--- src/rtl/cnn_pkg.sv ---
// cnn_pkg: shared state encoding, batch geometry defaults and timeout class code for the CNN frame sequencer
package cnn_pkg;
  localparam int IMG_PIXELS_DEF = 784;
  localparam int NUM_IMAGES_DEF = 100;
  localparam int ADDR_W_DEF = $clog2(NUM_IMAGES_DEF * IMG_PIXELS_DEF);
  localparam logic [3:0] TIMEOUT_CLASS = 4'hF;
  typedef enum logic [2:0] {
    S_IDLE,
    S_CRST,
    S_STREAM,
    S_WAIT,
    S_RECORD,
    S_DONE
  } state_t;
endpackage

--- src/rtl/cnn_pixel_streamer.sv ---
// cnn_pixel_streamer: issues one image's pixel reads from base_addr (start pulse), aligns read data to a 2-cycle valid pipe, flags last_issued and draining
module cnn_pixel_streamer #(
  parameter int IMG_PIXELS = 784,
  parameter int ADDR_W = 17,
  parameter int CNT_W = 10
) (
  input  logic              clk,
  input  logic              rst,
  input  logic              start,
  input  logic [ADDR_W-1:0] base_addr,
  input  logic [7:0]        mem_rdata,
  output logic [ADDR_W-1:0] mem_addr,
  output logic              mem_rd_en,
  output logic [7:0]        pixel,
  output logic              pixel_valid,
  output logic              last_issued,
  output logic              draining
);
  logic [CNT_W-1:0] pix_cnt;
  logic             rd_q;
  assign last_issued = mem_rd_en && pix_cnt == CNT_W'(IMG_PIXELS - 1);
  assign draining = rd_q || pixel_valid;
  always_ff @(posedge clk) begin
    if (rst) begin
      mem_addr <= '0;
      mem_rd_en <= 1'b0;
      pix_cnt <= '0;
      rd_q <= 1'b0;
      pixel <= '0;
      pixel_valid <= 1'b0;
    end else begin
      rd_q <= mem_rd_en;
      pixel_valid <= rd_q;
      if (rd_q) pixel <= mem_rdata;
      if (start) begin
        mem_rd_en <= 1'b1;
        mem_addr <= base_addr;
        pix_cnt <= '0;
      end else if (last_issued) begin
        mem_rd_en <= 1'b0;
      end else if (mem_rd_en) begin
        mem_addr <= mem_addr + ADDR_W'(1);
        pix_cnt <= pix_cnt + CNT_W'(1);
      end
    end
  end
endmodule

--- src/rtl/cnn_frame_sequencer.sv ---
// cnn_frame_sequencer: runs the CNN core over a batch (reset core, stream pixels, await/score decision) and reports per-image results, correct count and sticky timeout
module cnn_frame_sequencer
  import cnn_pkg::*;
#(
  parameter int IMG_PIXELS = IMG_PIXELS_DEF,
  parameter int NUM_IMAGES = NUM_IMAGES_DEF,
  parameter int ADDR_W = ADDR_W_DEF,
  parameter int IDX_W = 7,
  parameter int CNT_W = 10,
  parameter int TIMEOUT = 4096
) (
  input  logic              clk,
  input  logic              rst,
  input  logic              start,
  output logic [ADDR_W-1:0] mem_addr,
  output logic              mem_rd_en,
  input  logic [7:0]        mem_rdata,
  output logic [IDX_W-1:0]  label_addr,
  input  logic [3:0]        label_rdata,
  output logic              cnn_rst,
  output logic [7:0]        cnn_pixel,
  output logic              cnn_pixel_valid,
  input  logic [3:0]        cnn_decision,
  input  logic              cnn_valid,
  output logic              busy,
  output logic              done,
  output logic              result_valid,
  output logic [IDX_W-1:0]  result_index,
  output logic [3:0]        result_class,
  output logic              result_correct,
  output logic [IDX_W-1:0]  correct_count,
  output logic              timeout_err
);
  localparam int TMR_W = $clog2(TIMEOUT);
  state_t            state, state_n;
  logic [IDX_W-1:0]  img_idx;
  logic [ADDR_W-1:0] base_addr;
  logic [TMR_W-1:0]  timer;
  logic              last_issued, draining, accept, tmr_end, last_img, launch;
  cnn_pixel_streamer #(
    .IMG_PIXELS(IMG_PIXELS),
    .ADDR_W(ADDR_W),
    .CNT_W(CNT_W)
  ) u_streamer (
    .clk(clk),
    .rst(rst),
    .start(state == S_CRST),
    .base_addr(base_addr),
    .mem_rdata(mem_rdata),
    .mem_addr(mem_addr),
    .mem_rd_en(mem_rd_en),
    .pixel(cnn_pixel),
    .pixel_valid(cnn_pixel_valid),
    .last_issued(last_issued),
    .draining(draining)
  );
  assign label_addr = img_idx;
  assign result_index = img_idx;
  always_comb begin
    state_n = state;
    launch = start && (state == S_IDLE || state == S_DONE);
    accept = state == S_WAIT && cnn_valid && !draining;
    tmr_end = state == S_WAIT && timer == TMR_W'(TIMEOUT - 1);
    last_img = img_idx == IDX_W'(NUM_IMAGES - 1);
    busy = !(state == S_IDLE || state == S_DONE);
    done = state == S_DONE;
    cnn_rst = rst || state == S_CRST;
    result_valid = state == S_RECORD;
    case (state)
      S_IDLE, S_DONE: state_n = start ? S_CRST : state;
      S_CRST:         state_n = S_STREAM;
      S_STREAM:       state_n = last_issued ? S_WAIT : S_STREAM;
      S_WAIT:         state_n = (accept || tmr_end) ? S_RECORD : S_WAIT;
      S_RECORD:       state_n = last_img ? S_DONE : S_CRST;
      default:        state_n = S_IDLE;
    endcase
  end
  always_ff @(posedge clk) begin
    if (rst) state <= S_IDLE;
    else state <= state_n;
  end
  always_ff @(posedge clk) begin
    if (rst) begin
      img_idx <= '0;
      base_addr <= '0;
      timer <= '0;
      result_class <= '0;
      result_correct <= 1'b0;
      correct_count <= '0;
      timeout_err <= 1'b0;
    end else begin
      timer <= state == S_WAIT ? timer + TMR_W'(1) : '0;
      if (launch) begin
        img_idx <= '0;
        base_addr <= '0;
        correct_count <= '0;
        timeout_err <= 1'b0;
        result_class <= '0;
        result_correct <= 1'b0;
      end
      if (accept) begin
        result_class <= cnn_decision;
        result_correct <= cnn_decision == label_rdata;
      end else if (tmr_end) begin
        result_class <= TIMEOUT_CLASS;
        result_correct <= 1'b0;
        timeout_err <= 1'b1;
      end
      if (state == S_RECORD) begin
        correct_count <= correct_count + IDX_W'(result_correct);
        if (!last_img) begin
          img_idx <= img_idx + IDX_W'(1);
          base_addr <= base_addr + ADDR_W'(IMG_PIXELS);
        end
      end
    end
  end
endmodule

--- config.mk ---
export PLATFORM = asap7
export DESIGN_NAME = cnn_frame_sequencer
export DESIGN_NICKNAME = d
export VERILOG_FILES = /design/src/rtl/cnn_pkg.sv /design/src/rtl/cnn_pixel_streamer.sv /design/src/rtl/cnn_frame_sequencer.sv
export SDC_FILE = /design/constraint.sdc
export NUM_CORES = 1
export LEC_CHECK = 0
export BUFFER_PORTS_ARGS = -buffer_cell BUFx2_ASAP7_75t_R
export CAP_MARGIN = 30
export CORE_MARGIN = 2
export CORE_UTILIZATION = 59
export CORNER = BC
export CTS_BUF_LIST = BUFx8_ASAP7_75t_R
export DETAILED_ROUTE_END_ITERATION = 10
export GPL_TIMING_DRIVEN = 0
export PLACE_DENSITY = 0.83
export SYNTH_ARGS = -nofsm -noshare
export SYNTH_HDL_FRONTEND = slang
export SYNTH_SLANG_ARGS = --single-unit
export TNS_END_PERCENT = 30
--- constraint.sdc ---
# times in ps, capacitances in fF
create_clock -name clk -period 280 [get_ports clk]
set_clock_uncertainty 15 [all_clocks]
set_input_delay 28 -clock clk [delete_from_list [all_inputs] [get_ports clk]]
set_output_delay 28 -clock clk [all_outputs]
set_load 2 [all_outputs]
==> metrics.yaml, run 1 <==
setup_path:
  start_kind: "flip-flop"
  critPathMaxFanout: 10
  worst_path_max_delay_cell: "DFFHQNx1"
  path_cells: "BUFx2 > INVx1 > OR3x1 > BUFx2 > AND2x2 > INVx1 > BUFx2"
  worstSetupPathType: "flip-flop to primary output"
  end_kind: "primary output"
  crit_buf_inv: 5
  crit_top_cell: "BUFx2"
  crit_family: "buffers and inverters"
  arrival_ps: 216
  cp_slowest_stage_delay_ps: 38
  cp.required_ps: 237
sta:
  rsz0062_at_grt: "no"
  fmax_ghz: 3.861
  maxSlewHeadroom_pct: 75.53
  setup-violations-final: 0
  drv_slew: 0
  hold_violations: 0
  fin_crit_ps: 259.0
  worst_pin_slew_ps: 78.30
  setup_tns_ps: 0
  hold_ws_ps: 1.594
  period_share_pct: 92.49
yosys:
  synth_top_area_share_pct: 38.29
  synth_area_sq_um: 68.54
  synth_flop_cell: "DFFHQNx1"
  yosysWarnings: 1
  ys_ff_latch: 90
  synth_area_leader_cell: "DFFHQNx1"
  synthCells: 541
  async_reset_ff_share_pct: 0
  ys_seq_area_share_pct: 38.29
  yosys-top-cells-area: "DFFHQNx1 (38%), NAND2x1 (4.9%), OR3x1 (4.7%), INVx1 (4.6%), AND3x1 (4.5%)"
  synth_cell_types: 37
  syn_avg_cell_area_sq_um: 0.1267
  syn_nets: 561
outcome:
  status: "complete, no violations"
die:
  core_area_sq_um: 112.6
  die_w_um: 14.78
  start_util_pct: 60.88
  ios: 78
  die-height_um: 14.78
  row_count: 39
  die_area_sq_um: 218.4
global_route:
  grt_pass1_wl_um: 2328
  grt_pass1_vias: 4834
  gr-total-overflow: 0
  grt_max_degree: 14
  grt_usage_pct: 8.151
power_and_ir_drop:
  powerDensity_nw_per_um2: 14420
  power_switching_w: 0.0003291
  p_leak_nw: 49.83
  seqPwrFrac_pct: 47.4
  p_comb_share_pct: 22.0
  switching_share_pct: 28.84
  vdd_drop_max_uv: 8469
  p_int_w: 0.0008120
  p_clk_share_pct: 30.6
final_layout:
  nets: 656
  multi_input_area_sq_um: 36.41
  antennaDiodeCount: 0
  final_common_cell: "BUFx2"
  layout-drive-gt1-share_pct: 36.04
  fillers: 589
  final_cell_mix: "BUFx2 (112), DFFHQNx1 (90), INVx1 (75)"
  areaGrowthSynthToFinish_pct: 15.44
  register_area_sq_um: 26.24
clocking:
  cts_root_buf: "BUFx8"
  clkSlewWorstSetupHoldPaths_ps: 13
  cts_resized: 0
  cts_setup_buffers: 0
  insertion_delay_ps: 42
  cts_buffers: 9
  clkSinkCount: 90
  cts_buffer_depth: 2
  h-tree-depth: 3
  tritoncts: "done"
detailed_routing:
  wl_um: 1463
  drcViolationCount: 0
  via_count: 5177
  dr.pass1.iters: 4
  wire_per_inst_um: 2.035
  drt-vias-per-instance: 7.200
  drtIter0Drc: 138
  detail-route-antenna-nets: 0
placed_design:
  post-dp-hpwl_um: 1123
  numPortBuffers: 76
  gp_congestion: 0.5407
worst_hold_path:
  worstHoldPathType: "primary input to flip-flop"
run:
  maxCapViolations: 0
[power by group through the flow]
stage	clock, W	combinational, W	sequential [W]
after floorplan	0	0.000193	0.000554
after global placement	0	0.000244	0.000556
after detailed placement	0	0.000248	0.000557
after CTS	0.000351	0.000251	0.000541
after global routing	0.000365	0.000262	0.000542
final	0.000350	0.000251	0.000541
[cells in the mapped netlist, types with 2 or more instances]
cell type / instances
AND3x1: 35
OR5x1: 10
AO21x1: 20
OR4x1: 11
OR2x2: 15
OA21x2: 11
NOR3x1: 4
OR3x1: 37
INVx1: 72
AND4x1: 4
OR3x4: 2
BUFx6f: 3
OA211x2: 25
OAI21x1: 18
XOR2x2: 8
AND2x2: 24
BUFx3: 3
AND5x1: 5
BUFx2: 28
XNOR2x2: 8
AOI211x1: 10
AO32x1: 10
NAND2x1: 38
DFFHQNx1: 90
NOR2x1: 26
AO211x2: 2
OR4x2: 2
AO221x1: 2
OAI22x1: 2
AOI21x1: 9
[routing by layer]
metal	global-route usage (%)	vias to the layer above	wire length, um
M3	16.79	335	735
M1	-	2053	-
M2	16.90	2733	517
M4	3.893	56	162
M6	0	0	0
M7	0	-	0
M5	2.039	0	47
[sequential cells by signal (all words and copies together) (netlist names)]
name,flops
result_class,4
u_streamer.pixel_valid,1
timeout_err,1
base_addr,17
u_streamer.rd_q,1
u_streamer.pixel,8
label_addr,7
u_streamer.mem_rd_en,1
correct_count,7
state,3
u_streamer.mem_addr,17
timer,12
u_streamer.pix_cnt,10
result_correct,1
[path summary, 6_finish.rpt]
| kind | startpoint | to | slack [ps] | depth (start not counted) |
|---|---|---|---|---|
| max | state[1] | cnn_rst | 21 | 7 |
| min | rst | u_streamer.mem_addr[1] | 2 | 4 |
| max reg2reg | u_streamer.mem_addr[1] | u_streamer.mem_addr[16] | 36 | 6 |
| min reg2reg | base_addr[2] | base_addr[2] | 22 | 1 |
[kinds of logic after synthesis]
logic type	Yosys count	synth area share (%)
flip-flops	90	38.29
AND/OR/NAND/NOR	216	29.61
AO/OA/AOI/OAI	113	19.76
XOR/XNOR	16	3.744
buffers and inverters	106	8.594
[through the flow]
stage | area (sq um) | total power, W | setup slack [ps] | utilization [%] | instances
after floorplan | 68.54 | 0.0007476 | 43.89 | - | 541
after global placement | 76.36 | 0.0008008 | 34.67 | 67.82 | 695
after detailed placement | 76.36 | 0.0008045 | 32.73 | 67.82 | 695
after CTS | 79.13 | 0.001143 | 21.61 | 70.28 | 719
after global routing | 79.13 | 0.001169 | 14.07 | 70.28 | 719
final | 79.13 | 0.001141 | 21.03 | 70.28 | 719
[tightest hold or removal path: stages]
cell     delay [ps]
BUFx6f           11
OR3x1            12
AO21x1           11
NAND3x1           6
[area by class of cell]
type                    instances  share of cell area [%]
multi-input cells             345                   46.01
clock inverters                 5                  0.3317
flip-flops and latches         90                   33.17
inverters                      72                   3.980
well taps                      78                   2.875
plain buffers                  34                   3.464
clock buffers                  11                   2.432
repair buffers                 84                   7.739
[what timing repair did]
item                                    in CTS  in global routing
endpoints found under the setup margin       0                  0
endpoints found under the hold margin        8                  0
hold buffers                                 8                  0
(Power assumes the default switching activity.)
==> run 2, diff against run 1 <==
- CAP_MARGIN: 30 -> 20
- clock period: 280 -> 274 ps (I/O delays scaled with it)
==> run 2 against run 1 <==
Non-clock buffer count is 1 higher. Global-route usage stayed put. Critical path depth did not move. Sequential share of layout area is essentially flat. Largest cell class unchanged.
==> metrics.yaml, run 2 (same netlist as run 1, synthesis figures left out) <==
die:
  ios: 78
  core_area_sq_um: 112.6
  die_w_um: 14.78
  row_count: 39
  die_area_sq_um: 218.4
  die-height_um: 14.78
  start_util_pct: 60.88
global_route:
  grt_max_degree: 14
  gr-total-overflow: 0
  grt_pass1_vias: 4834
  grt_usage_pct: 8.151
  grt_pass1_wl_um: 2328
final_layout:
  layout-drive-gt1-share_pct: 36.14
  nets: 657
  reg_top3: "base_addr x17, u_streamer.mem_addr x17, timer x12"
  final_cell_mix: "BUFx2 (113), DFFHQNx1 (90), INVx1 (75)"
  final_cell_count_no_fill: 720
  fillers: 590
  areaGrowthSynthToFinish_pct: 15.55
  fin_area_sq_um: 79.20
  antennaDiodeCount: 0
  final_common_cell: "BUFx2"
clocking:
  clkSlewWorstSetupHoldPaths_ps: 13
  cts_root_buf: "BUFx8"
  cts_buffer_depth: 2
  cts_setup_buffers: 0
  h-tree-depth: 3
  clkSinkCount: 90
  insertion_delay_ps: 42
  cts_buffers: 9
  tritoncts: "done"
sta:
  fin_crit_ps: 258.3
  drv_slew: 0
  period_share_pct: 94.27
  setup_tns_ps: 0
  hold_violations: 0
  maxSlewHeadroom_pct: 75.54
  fmax_ghz: 3.871
  setup-violations-final: 0
  rsz0062_at_grt: "no"
  worst_slack_ps: 15.70
  worst_pin_slew_ps: 78.27
  hold_ws_ps: 1.766
detailed_routing:
  wire_per_inst_um: 2.031
  wl_m4_um: 156
  detail-route-antenna-nets: 0
  drt-vias-per-instance: 7.222
  drcViolationCount: 0
  wl_um: 1462
  routed.top_layer: "M5"
  dr.pass1.iters: 4
  wl_m2_um: 524
  via_count: 5200
  wl_m3_um: 734
  drtIter0Drc: 111
placed_design:
  gp_congestion: 0.5407
  numPortBuffers: 76
  post-dp-hpwl_um: 1123
  pre_cts_ws_ps: 26.73
  dpl.cell_count: 695
  postPlaceCellArea_sq_um: 76.36
setup_path:
  arrival_ps: 216
  end_kind: "primary output"
  critPathMaxFanout: 10
  r2r-start: "u_streamer.mem_addr[1]"
  worstSetupPathType: "flip-flop to primary output"
  r2r_cells: 6
  cp.required_ps: 232
  start_kind: "flip-flop"
  reg2reg_slack_ps: 30
  r2r-end: "u_streamer.mem_addr[16]"
power_and_ir_drop:
  vdd_drop_max_uv: 8666
  p_leak_nw: 49.88
  powerDensity_nw_per_um2: 14730
worst_hold_path:
  holdPathEnd: "result_class[0]"
  worstHoldPathType: "primary input to flip-flop"
  holdPathStages: 4
  hp-start: "cnn_decision[0]"
outcome:
  status: "complete, no violations"
run:
  maxCapViolations: 0
-- run 2: cell types whose count changed in the layout (fill, tap and decap cells not counted) --
cell / change
BUFx2: +1
-- run 2: repair_timing --
item / in CTS / in global routing
gates resized for setup: 0 / 0
hold endpoints to repair: 9 / 0
hold buffers: 9 / 0
-- run 2: critical path: stages, from the launching register on --
cell and delay, ps:
DFFHQNx1 38, BUFx2 26, INVx1 12, OR3x1 21, BUFx2 22, AND2x2 24, INVx1 12, BUFx2 17
-- run 2: worst max path at each step --
| stage | from | cells after the start | endpoint | slack [ps] |
|---|---|---|---|---|
| after CTS | state[1] | 7 | cnn_rst | 16 |
| final | state[1] | 7 | cnn_rst | 16 |
| after floorplan | u_streamer.mem_addr[1] | 6 | u_streamer.mem_addr[16] | 38 |
| after detailed placement | u_streamer.mem_addr[1] | 6 | u_streamer.mem_addr[16] | 27 |
| after global routing | state[1] | 7 | cnn_rst | 9 |
| after global placement | u_streamer.mem_addr[1] | 6 | u_streamer.mem_addr[16] | 29 |
-- run 2: layer usage --
| metal | vias to the layer above | GRT usage, % |
|---|---|---|
| M7 | - | 0 |
| M3 | 320 | 16.79 |
| M5 | 0 | 2.039 |
| M2 | 2770 | 16.90 |
| M1 | 2055 | - |
| M6 | 0 | 0 |
| M4 | 55 | 3.893 |
-- run 2: power breakdown --
group          internal (W)  switching (W)  total (W)
Sequential         0.000534      0.0000190   0.000553
Combinational      0.000110       0.000147   0.000257
Clock              0.000187       0.000171   0.000357
-- run 2: stage by stage --
stage	power, W	utilization (%)
5_1_grt	0.001195	70.34
2_1_floorplan	0.0007639	-
6_report	0.001167	70.34
4_1_cts	0.001168	70.34
3_5_place_dp	0.0008222	67.82
3_3_place_gp	0.0008183	67.82
-- run 2: layout make-up --
| type | instances | area [sq um] | area share [%] |
|---|---|---|---|
| Buffer | 34 | 2.741 | 3.461 |
| Clock buffer | 11 | 1.925 | 2.430 |
| Clock inverter | 5 | 0.2624 | 0.3314 |
| Inverter | 72 | 3.149 | 3.976 |
| Multi-Input combinational cell | 345 | 36.41 | 45.97 |
| Sequential cell | 90 | 26.24 | 33.14 |
| Tap cell | 78 | 2.274 | 2.872 |
| Timing Repair Buffer | 85 | 6.197 | 7.824 |
